--- src/rtl/signed_pipe_addsub_pkg.sv ---
// -----------------------------------------------------------------------------
// signed_pipe_addsub_pkg
// Shared definitions for the pipelined signed adder/subtractor:
//   OP_ADD / OP_SUB : encodings of the op_sub mode bit
//   sat_limit()     : saturation value (MAX or MIN) for a given width
//   ovf()           : signed overflow from the carries around the MSB
// -----------------------------------------------------------------------------
package signed_pipe_addsub_pkg;

    localparam logic OP_ADD = 1'b0;
    localparam logic OP_SUB = 1'b1;

    // Widest result sat_limit can describe; callers truncate to their width.
    localparam int LIMIT_W = 64;

    // Returns 0x7F..F (negative=0) or 0x80..0 (negative=1) in the low
    // 'width' bits of the result.
    function automatic logic [LIMIT_W-1:0] sat_limit(input int width, input logic negative);
        logic [LIMIT_W-1:0] msb_only;
        msb_only = LIMIT_W'(1) << (width - 1);
        return negative ? msb_only : (msb_only - LIMIT_W'(1));
    endfunction

    // Signed overflow: carry into the MSB differs from carry out of it.
    function automatic logic ovf(input logic cin_msb, input logic cout_msb);
        return cin_msb ^ cout_msb;
    endfunction

endpackage

--- src/rtl/full_adder.sv ---
// -----------------------------------------------------------------------------
// full_adder
// One-bit full adder cell.
//   a, b, cin : addend bits and carry in
//   s, cout   : sum bit and carry out
// -----------------------------------------------------------------------------
module full_adder (
    input  logic a,
    input  logic b,
    input  logic cin,
    output logic s,
    output logic cout
);

    assign s    = a ^ b ^ cin;
    assign cout = (a & b) | (cin & (a ^ b));

endmodule

--- src/rtl/signed_seg_adder.sv ---
// -----------------------------------------------------------------------------
// signed_seg_adder
// SEG-bit ripple-carry segment built from full_adder cells.
//   a_seg, b_seg : segment operands (b_seg already inverted for subtract)
//   cin          : carry into bit 0 of the segment
//   sum_seg      : segment sum
//   cout         : carry out of the segment MSB
//   cin_msb      : carry into the segment MSB (used for overflow detection
//                  when this is the top segment of the word)
// -----------------------------------------------------------------------------
module signed_seg_adder #(
    parameter int SEG = 4
) (
    input  logic [SEG-1:0] a_seg,
    input  logic [SEG-1:0] b_seg,
    input  logic           cin,
    output logic [SEG-1:0] sum_seg,
    output logic           cout,
    output logic           cin_msb
);

    // w_carry[i] is the carry into bit i; w_carry[SEG] leaves the segment.
    logic [SEG:0] w_carry;

    assign w_carry[0] = cin;

    generate
        for (genvar gi = 0; gi < SEG; gi++) begin : gen_bit
            full_adder u_fa (
                .a    (a_seg[gi]),
                .b    (b_seg[gi]),
                .cin  (w_carry[gi]),
                .s    (sum_seg[gi]),
                .cout (w_carry[gi+1])
            );
        end
    endgenerate

    assign cout    = w_carry[SEG];
    assign cin_msb = w_carry[SEG-1];

endmodule

--- src/rtl/signed_pipe_addsub.sv ---
// -----------------------------------------------------------------------------
// signed_pipe_addsub
// Pipelined signed adder/subtractor with optional saturation. The word is
// split into SEG-bit segments; stage k resolves segment k using the carry
// registered by stage k-1. Latency is STAGES = WIDTH/SEG cycles, throughput
// one beat per cycle. Stall is global: every register holds when the output
// beat is not being taken.
//   clk, rst            : clock, synchronous active-high reset
//   in_valid / in_ready : operand handshake (in_ready depends only on the
//                         output side)
//   a, b                : signed operands
//   op_sub              : 0 = a+b, 1 = a-b
//   sat_en              : clamp the result on signed overflow
//   out_valid/out_ready : result handshake
//   sum                 : wrapped or saturated result
//   overflow            : signed overflow of the unsaturated operation
//   cout                : raw carry out of the MSB (subtract: 1 = no borrow)
// WIDTH must be >= 2 and an integer multiple of SEG.
// -----------------------------------------------------------------------------
module signed_pipe_addsub
    import signed_pipe_addsub_pkg::*;
#(
    parameter int WIDTH = 16,
    parameter int SEG   = 4
) (
    input  logic             clk,
    input  logic             rst,
    input  logic             in_valid,
    output logic             in_ready,
    input  logic [WIDTH-1:0] a,
    input  logic [WIDTH-1:0] b,
    input  logic             op_sub,
    input  logic             sat_en,
    output logic             out_valid,
    input  logic             out_ready,
    output logic [WIDTH-1:0] sum,
    output logic             overflow,
    output logic             cout
);

    localparam int STAGES = WIDTH / SEG;
    localparam int LAST   = STAGES - 1;

    // Stage k registers hold the operands of a beat waiting for segment k to
    // be resolved. r_res carries the already-resolved low segments (zeros
    // above them); r_b is the effective B, so the mode's arithmetic effect
    // travels in r_b and r_carry while sat_en rides explicitly.
    logic             r_valid [STAGES];
    logic [WIDTH-1:0] r_a     [STAGES];
    logic [WIDTH-1:0] r_b     [STAGES];
    logic [WIDTH-1:0] r_res   [STAGES];
    logic             r_carry [STAGES];
    logic             r_sat   [STAGES];

    logic             r_out_valid;
    logic [WIDTH-1:0] r_sum;
    logic             r_overflow;
    logic             r_cout;

    logic [SEG-1:0]   w_seg_sum     [STAGES];
    logic             w_seg_cout    [STAGES];
    logic             w_seg_cin_msb [STAGES];
    logic [WIDTH-1:0] w_res_next    [STAGES];

    logic             w_advance;
    logic [WIDTH-1:0] w_b_eff;
    logic             w_ovf;
    logic             w_negative;
    logic [WIDTH-1:0] w_final_sum;

    // Lock-step pipeline: everything moves unless a finished beat is stuck.
    assign w_advance = !r_out_valid || out_ready;
    assign in_ready  = w_advance;

    assign w_b_eff = (op_sub == OP_ADD) ? b : ~b;

    generate
        for (genvar gi = 0; gi < STAGES; gi++) begin : gen_stage
            signed_seg_adder #(
                .SEG (SEG)
            ) u_seg (
                .a_seg   (r_a[gi][gi*SEG +: SEG]),
                .b_seg   (r_b[gi][gi*SEG +: SEG]),
                .cin     (r_carry[gi]),
                .sum_seg (w_seg_sum[gi]),
                .cout    (w_seg_cout[gi]),
                .cin_msb (w_seg_cin_msb[gi])
            );

            // Segment gi of r_res is still zero, so OR-ing places the new bits.
            assign w_res_next[gi] = r_res[gi] | (WIDTH'(w_seg_sum[gi]) << (gi * SEG));
        end
    endgenerate

    // Final stage: overflow from the carries around the word MSB. Overflow
    // only happens when both operands share a sign, so A's MSB gives the
    // direction of the clamp.
    assign w_ovf       = ovf(w_seg_cin_msb[LAST], w_seg_cout[LAST]);
    assign w_negative  = r_a[LAST][WIDTH-1];
    assign w_final_sum = (r_sat[LAST] && w_ovf) ? WIDTH'(sat_limit(WIDTH, w_negative))
                                                : w_res_next[LAST];

    always_ff @(posedge clk) begin
        if (rst) begin
            for (int k = 0; k < STAGES; k++) begin
                r_valid[k] <= 1'b0;
                r_a[k]     <= '0;
                r_b[k]     <= '0;
                r_res[k]   <= '0;
                r_carry[k] <= 1'b0;
                r_sat[k]   <= 1'b0;
            end
            r_out_valid <= 1'b0;
            r_sum       <= '0;
            r_overflow  <= 1'b0;
            r_cout      <= 1'b0;
        end else if (w_advance) begin
            // Data registers only load behind a valid beat so that bubbles
            // leave the last result visible on sum/overflow/cout.
            r_valid[0] <= in_valid;
            if (in_valid) begin
                r_a[0]     <= a;
                r_b[0]     <= w_b_eff;
                r_res[0]   <= '0;
                r_carry[0] <= (op_sub == OP_SUB);
                r_sat[0]   <= sat_en;
            end

            for (int k = 1; k < STAGES; k++) begin
                r_valid[k] <= r_valid[k-1];
                if (r_valid[k-1]) begin
                    r_a[k]     <= r_a[k-1];
                    r_b[k]     <= r_b[k-1];
                    r_res[k]   <= w_res_next[k-1];
                    r_carry[k] <= w_seg_cout[k-1];
                    r_sat[k]   <= r_sat[k-1];
                end
            end

            r_out_valid <= r_valid[LAST];
            if (r_valid[LAST]) begin
                r_sum      <= w_final_sum;
                r_overflow <= w_ovf;
                r_cout     <= w_seg_cout[LAST];
            end
        end
    end

    assign out_valid = r_out_valid;
    assign sum       = r_sum;
    assign overflow  = r_overflow;
    assign cout      = r_cout;

endmodule

--- config.mk ---
export PLATFORM = ihp-sg13g2
export DESIGN_NAME = signed_pipe_addsub
export DESIGN_NICKNAME = d
export VERILOG_FILES = /design/src/rtl/signed_pipe_addsub_pkg.sv /design/src/rtl/full_adder.sv /design/src/rtl/signed_seg_adder.sv /design/src/rtl/signed_pipe_addsub.sv
export SDC_FILE = /design/constraint.sdc
export NUM_CORES = 1
export LEC_CHECK = 0
export ABC_AREA = 1
export BUFFER_PORTS_ARGS = -buffer_cell sg13g2_buf_2
export CORE_MARGIN = 20
export CORE_UTILIZATION = 40
export CTS_CLUSTER_SIZE = 8
export DETAILED_ROUTE_END_ITERATION = 10
export HOLD_SLACK_MARGIN = 0.03
export PLACE_DENSITY_LB_ADDON = 0.05
export SKIP_LAST_GASP = 1
export SLEW_MARGIN = 25
export SYNTH_ARGS = -nofsm -noshare
export SYNTH_HDL_FRONTEND = slang
export SYNTH_SLANG_ARGS = --single-unit
--- constraint.sdc ---
create_clock -name clk -period 1.17 [get_ports clk]
set_input_delay 0.1755 -clock clk [delete_from_list [all_inputs] [get_ports clk]]
set_output_delay 0.1755 -clock clk [all_outputs]
set_load 0.1 [all_outputs]
Word-level counts from Yosys, hierarchy flattened
Memory sizes are Yosys's and may differ from the RTL's.
Index checks and enable logic that the tools add are counted.
{"block": "classes", "n_bitwise": 110, "n_reduce_logical": 4, "muxes": 48}
{"operator": "$mux 16", "n": 15}
{"operator": "$or 1x1->1", "n": 40}
{"operator": "$mux 1", "n": 33}
{"operator": "$xor 1x1->1", "n": 33}
{"operator": "$and 1x1->1", "n": 32}
{"operator": "$not 16->16", "n": 1}
{"operator": "$or 16x12->16", "n": 1}
{"operator": "$or 16x16->16", "n": 1}
{"operator": "$or 16x4->16", "n": 1}
{"operator": "$or 16x8->16", "n": 1}
{"operator": "$reduce_and 2->1", "n": 1}
{"operator": "$logic_and 1x1->1", "n": 1}
{"operator": "$logic_not 1->1", "n": 1}
{"operator": "$logic_or 1x1->1", "n": 1}
{"block": "totals", "out_inout_bits": 20, "register_bits": 19, "mem_count": 6, "word_cells": 172, "ram_bits": 204, "input_bits": 38}
{"name": "r_a", "depth": 4, "word_bits": 16, "rd": 4, "rd_ports_with_merged_regs": 0, "write_ports": 4, "line": "signed_pipe_addsub.sv:49", "rtl": "logic [WIDTH-1:0] r_a [STAGES];"}
{"name": "r_b", "depth": 4, "word_bits": 16, "rd": 4, "rd_ports_with_merged_regs": 0, "write_ports": 4, "line": "signed_pipe_addsub.sv:50", "rtl": "logic [WIDTH-1:0] r_b [STAGES];"}
{"name": "r_res", "depth": 4, "word_bits": 16, "rd": 4, "rd_ports_with_merged_regs": 0, "write_ports": 4, "line": "signed_pipe_addsub.sv:51", "rtl": "logic [WIDTH-1:0] r_res [STAGES];"}
{"name": "r_carry", "depth": 4, "word_bits": 1, "rd": 4, "rd_ports_with_merged_regs": 0, "write_ports": 4, "line": "signed_pipe_addsub.sv:52", "rtl": "logic r_carry [STAGES];"}
{"name": "r_sat", "depth": 4, "word_bits": 1, "rd": 4, "rd_ports_with_merged_regs": 0, "write_ports": 4, "line": "signed_pipe_addsub.sv:53", "rtl": "logic r_sat [STAGES];"}
{"name": "r_valid", "depth": 4, "word_bits": 1, "rd": 4, "rd_ports_with_merged_regs": 0, "write_ports": 4, "line": "signed_pipe_addsub.sv:48", "rtl": "logic r_valid [STAGES];"}

Longest topological paths before layout
Gate-level depths: netlist of run 1.
{"block": "logic_depth", "depth_word": 12, "depth_mapped": 12, "mapped_depth_nobuf": 11}

Cells and area by module
A second synthesis of run 1 with hierarchy kept.
{"block": "unflattened", "hier_cells": 779, "hier_area_um2": 11884.3}
{"mod": "signed_pipe_addsub", "seq_area_each_um2": 6613.5, "area_per_inst_um2": 10461.8, "cells_each": 603, "instances": 1}
{"mod": "full_adder", "seq_area_each_um2": 0.0, "area_per_inst_um2": 88.9, "cells_each": 11, "instances": 16}

Least setup slack after synthesis of run 1
Ideal clock, no wire load.
{"block": "synth_timing", "path_kind": "register to register", "startpoint": "register r_out_valid, in the netlist out_valid (read register of r_valid)", "endpoint": "memory r_a[0][10]", "required_ns": 1.044, "setup_time_ns": 0.126, "stages_incl_launch_ff": 10, "period_less_slack_ns": 1.526, "setup_slack_ns": -0.356, "arrival_ns": 1.400, "n_path_buf": 2, "cell_sequence": "dfrbpq_1 nor2b_2 inv_2 nand2_2 nor2b_1 buf_4 nor2_2 inv_4 buf_8 o21ai_1"}
{"element": "start, declared", "line": "signed_pipe_addsub.sv:55", "rtl": "logic r_out_valid;"}
{"element": "end, declared", "line": "signed_pipe_addsub.sv:49"}

==> results of run 1 <==
## metal layers
| metal | GRT usage | part of all wire | up-vias |
|---|---|---|---|
| Metal5 | 0 | 0 | - |
| Metal4 | 0.000316 | 0.0055 | 0 |
| Metal3 | 0.101 | 0.46 | 15 |
| Metal2 | 0.140 | 0.53 | 1916 |
| Metal1 | - | - | 2730 |
## worst min-delay path: cells and delay by family
| family | cells | cell delay [ns] |
|---|---|---|
| buffers and inverters | 1 | 0.06 |
| AO/OA/AOI/OAI | 2 | 0.14 |
## through the flow
| stage | area (um2) | setup TNS (ns) | power [mW] | hold slack, ns | std cells |
|---|---|---|---|---|---|
| after global routing | 15100 | -1.41 | 13.2 | 0.0340 | 982 |
| final | 15100 | -0.0976 | 12.8 | 0.0496 | 982 |
| after detailed placement | 12800 | -0.563 | 7.01 | 0.284 | 870 |
| after floorplan | 12100 | -5.68 | 6.87 | 0.267 | 777 |
| after global placement | 12800 | -0.273 | 7.00 | 0.280 | 870 |
| after CTS | 14800 | -0.0104 | 12.8 | 0.0326 | 960 |
## flip-flops by register name, summed over array words and instances (netlist names)
register,cells
r_b,40
r_valid,4
cout,1
r_a,40
overflow,1
r_carry,4
r_res,24
sum,16
r_sat,4
out_valid,1
## logic make-up after synthesis
kind of cell | Yosys count | share of synthesized area
compound gates | 201 | 0.176
simple gates | 177 | 0.127
flops | 135 | 0.597
buf+inv | 112 | 0.0765
xor+xnor | 17 | 0.0223
other cells | 1 | 0.000656
## layout by cell type (no fill, tap or decap), drive strengths merged, types with 2 or more instances in the layout
| cell type | n |
|---|---|
| tiehi | 135 |
| nor2 | 16 |
| xor2 | 14 |
| nand2b | 2 |
| nand3 | 5 |
| buf | 200 |
| a21o | 19 |
| dlygate4sd3 | 28 |
| dfrbpq | 135 |
| nor2b | 4 |
| a21oi | 27 |
| o21ai | 155 |
| inv | 89 |
| xnor2 | 3 |
| nand2 | 147 |
## report_power, final
part | total, mW | switching, mW | internal [mW]
clock network | 5.72 | 1.64 | 4.07
registers | 6.49 | 0.0413 | 6.45
logic | 0.546 | 0.330 | 0.217
## timing repair
item                                   in CTS  in global routing
hold buffers                               28                  0
setup endpoints to repair                  17                 85
pin swaps                                   3                 19
resized for setup                           4                 31
endpoints found under the hold margin      30                  0
setup buffers                               5                 23
## final timing paths
kind	endpoint	slack (ns)	start	cells after the start
worst min register to register	r_a[0][24]$_SDFFCE_PN0P_	0.29	r_a[0][24]$_SDFFCE_PN0P_	2
worst max-delay path	sum[6]$_SDFFE_PP0P_	-0.01	r_a[0][60]$_SDFFCE_PN0P_	11
worst min-delay path	r_b[0][6]$_SDFFCE_PN0P_	0.05	b[6]	3
worst max register to register	sum[6]$_SDFFE_PP0P_	-0.01	r_a[0][60]$_SDFFCE_PN0P_	11
## layout make-up
cell class,count,area [um2],share of cell area
clock inverters,7,38.1,0.00252
clock buffers,50,1510,0.100
tie cells,135,980,0.0648
repair buffers,178,1810,0.120
flip-flops and latches,135,6620,0.438
multi-input cells,395,3670,0.243
inverters,82,479,0.0317
==> qor.csv, run 1 <==
metric,value,unit
worst_setup_path_start_kind,flip-flop,
path_cells,nor2_2 -> o21ai_1 -> nand2_2 -> nand2_2 -> nand2_2 -> nand3_1 -> nand3_1 -> buf_2 -> buf_8 -> nand2_2 -> a21oi_2,
slew_violations,0,
num_antenna_cells,0,
gp_congestion,0.519,
dieArea,42600,um2
cp_top_family,simple AND/OR/NAND/NOR gates,
worst-path-max-fanout,8,
routed_wl,18100,um
synthCells,643,
synth_top_area_share,0.597,
hpwl,13400,um
syn_area,11100,um2
power_density,844,nW/um2
vias_per_cell,4.75,
clock_sinks,135,
grt_start_max_net_pins,17,
portBuffers,57,
rows,43,
drt_iter0_drc,122,
setup_viol,10,
synth_common_cells,"o21ai_1 (155), dfrbpq_1 (135), nand2_1 (130)",
final_util,0.560,
finalNetCount,1014,
fp.dieW,206,um
syn_to_final_growth,36.5,%
initial_core_util,0.410,
cts_buffers,49,
first_pass_iters,4,
rsz0062_at_grt,yes,
ioPinCount,58,
min_period,1.18,ns
vdd_drop_max,15.1,mV
core_region_area,27000,um2
nWellTaps,0,
yosys_warnings,1,
tightest_slew,0.221,ns
cts_max_level,5,
cp_slowest_cell,dfrbpq_2,
critPathKind,reg -> reg,
slowest_delay,0.19,ns
tritoncts,done,
drcViolationCount,0,
grt-ovfl-total,0,
synthDistinctLibCells,28,
dp_worst_setup_slack,-0.0655,ns
cts_buffer_depth,3,
routed-wl-metal3,8340,um
path_buf_inv,2,
grt_antenna_before_repair,0,
end_kind,flip-flop,
syn_avg_cell_area,17.2,um2
grt_pass1_vias,5242,
p_leak,839,nW
die_h,206,um
synthTopCellsByArea,"dfrbpq_1 (60%), o21ai_1 (13%), nand2_1 (8.5%), inv_1 (3.6%), a21o_1 (2.2%)",
yosys.area.top_type,dfrbpq_1,
seq_area_frac_synth,0.597,
layout-drive-gt1-share,0.202,
violations,"max-fanout violations, negative setup slack",
synth.most_common_cell,o21ai_1,
cpMostUsedCell,nand2_2,
route.metal4.wl,99,um
clkTransAtPathRegs,0.02,ns
n_fill_cell,1491,
antenna_left,0,
wirelength_metal2,9680,um
synth-seq-cells,135,
drv_fanout,1,
crit_arrival,1.43,ns
period_share,1.01,
grt_pass1_wl,29600,um
clock-root-buffer,buf_8,
hold_viol,0,
hp-class,in -> reg,
layout_setup_ws,-0.0147,ns
vias,4661,
relSlewSlack,0.912,
required,1.41,ns
status,"complete, but fails checks",
max_clock_freq,0.844,GHz
maxCapViolCount,0,
fin_skew,0.00522,ns
clk_latency,0.37,ns
grt_use_total,0.0593,
routedWlPerCell,18.5,um
synth_ff_type,dfrbpq_1,
Power figures use the tool's default switching activity.
==> run 2, diff against run 1 <==
CORE_MARGIN = 30   (was 20)
==> run 2 against run 1 <==
The flow finishes with violations (max-fanout violations). Sequential power hardly changed. Global-route usage shrank 0.95 points. Combinational power is essentially flat. First-iteration DRC count increased by 24%. Count of clock-buffer cells in the layout is the same. Die area is 20% higher. Cell count is 1.4% lower. Via count up 0.69%. Cell area decreased by 0.48%. Sequential share of layout area increased by 0.22 points. Critical path depth up 1.
==> qor.csv, run 2 (synthesis results as in run 1) <==
metric,value,unit
status,"complete, but fails checks",
violations,max-fanout violations,
rows,43,
drcViolationCount,0,
slew_violations,0,
layout_commonest_cell,o21ai_1,
core_region_area,27000,um2
fin_skew,0.00277,ns
top_regs,"r_a x40, r_b x40, r_res x24",
dieArea,51200,um2
worst_setup_path_start_kind,flip-flop,
hp-class,in -> reg,
antenna_left,0,
tightest_slew,0.224,ns
num_antenna_cells,0,
ioPinCount,58,
drv_fanout,1,
initial_core_util,0.410,
hold_viol,0,
routed_wl,18500,um
gp_congestion,0.519,
vdd_drop_max,22.9,mV
cpMostUsedCell,nand2_2,
setup_viol,0,
routed-wl-metal3,8710,um
grt_use_total,0.0499,
nWellTaps,0,
tns,0,ns
grt_antenna_before_repair,0,
maxCapViolCount,0,
p_leak,841,nW
grt-ovfl-total,0,
critPathKind,reg -> reg,
final_area,15000,um2
tritoncts,done,
final_util,0.557,
cp_slowest_cell,dfrbpq_2,
rsz0062_at_grt,yes,
wirelength_metal2,9680,um
cts_buffer_depth,3,
dpl.cell_count,870,
routedWlPerCell,19.1,um
cts_buffers,49,
crit_arrival,1.39,ns
fp.dieW,226,um
max_clock_freq,0.876,GHz
period_share,0.975,
layout-drive-gt1-share,0.205,
worst-path-max-fanout,8,
slowest_delay,0.19,ns
grt_pass1_vias,5123,
clkTransAtPathRegs,0.02,ns
finalNetCount,1000,
relSlewSlack,0.910,
cts_max_level,5,
vias_per_cell,4.85,
vias,4693,
first_pass_iters,6,
drt_iter0_drc,151,
route.metal4.wl,112,um
hpwl,14100,um
clk_latency,0.37,ns
required,1.41,ns
grt_start_max_net_pins,17,
clock_sinks,135,
end_kind,flip-flop,
power_density,848,nW/um2
final_cell_mix,"o21ai_1 (155), tiehi (135), dfrbpq_1 (131), nand2_1 (124), inv_1 (79)",
min_period,1.14,ns
fin_total_pwr,12.7,mW
portBuffers,57,
clock-root-buffer,buf_8,
fin_cells,968,
syn_to_final_growth,35.8,%
grt_pass1_wl,30000,um
die_h,226,um
placedInstanceArea,12800,um2
path_cells,nor2_2 -> o21ai_1 -> nand2_2 -> nand2_2 -> nand2_2 -> nand2_2 -> nand2b_2 -> nand3_1 -> buf_4 -> buf_16 -> nand2_2 -> a21oi_2,
## run 2: metrics by stage
| stage | setup WS [ns] | hold WS [ns] |
|---|---|---|
| global placement | -0.00132 | 0.281 |
| finish | 0.0288 | 0.0432 |
| CTS | -0.00391 | 0.0308 |
| global route | -0.0660 | 0.0322 |
| floorplan | -0.134 | 0.267 |
| detailed placement | -0.0486 | 0.285 |
## run 2: routing by layer
layer   track usage  share of wire
Metal2        0.114           0.52
Metal4            0         0.0061
Metal5            0              0
Metal3       0.0877           0.47
## run 2: path summary, 6_finish.rpt
path	startpoint	endpoint	slack [ns]	cells past startpoint
max reg2reg	r_b[0][60]$_SDFFCE_PN0P_	sum[4]$_SDFFE_PP0P_	0.03	12
min reg2reg	r_a[0][28]$_SDFFCE_PN0P_	r_a[0][44]$_SDFFCE_PN0P_	0.29	2
max	r_b[0][60]$_SDFFCE_PN0P_	sum[4]$_SDFFE_PP0P_	0.03	12
min	b[11]	r_b[0][11]$_SDFFCE_PN0P_	0.04	3
## run 2: worst max-delay path, delay by kind of cell, from the launching register on
kind                   cells  cell delay, ns
buffers and inverters      2            0.21
DFF                        1            0.19
AOI/OAI and AO/OA          2            0.17
and+or+nand+nor            8            0.45
## run 2: area by class of cell
cell class	instances	area (um2)
Timing Repair Buffer	164	1760
Tie cell	135	980
Multi-Input combinational cell	395	3650
Sequential cell	135	6620
Inverter	82	479
Clock inverter	7	38.1
Clock buffer	50	1510
Fill cell	1509	12000
## run 2: repair_timing
| action | in CTS | in global routing |
|---|---|---|
| endpoints found under the hold margin | 26 | 1 |
| pin swaps | 2 | 19 |
| hold buffers | 26 | 1 |
| setup buffers | 2 | 12 |
| endpoints found under the setup margin | 23 | 78 |
| resized for setup | 6 | 27 |
## run 2: report_power, final
group | total [mW] | switching, mW | internal, mW
clock | 5.71 | 1.64 | 4.07
combinational | 0.543 | 0.328 | 0.214
sequential | 6.49 | 0.0410 | 6.45
total | 12.7 | 2.01 | 10.7
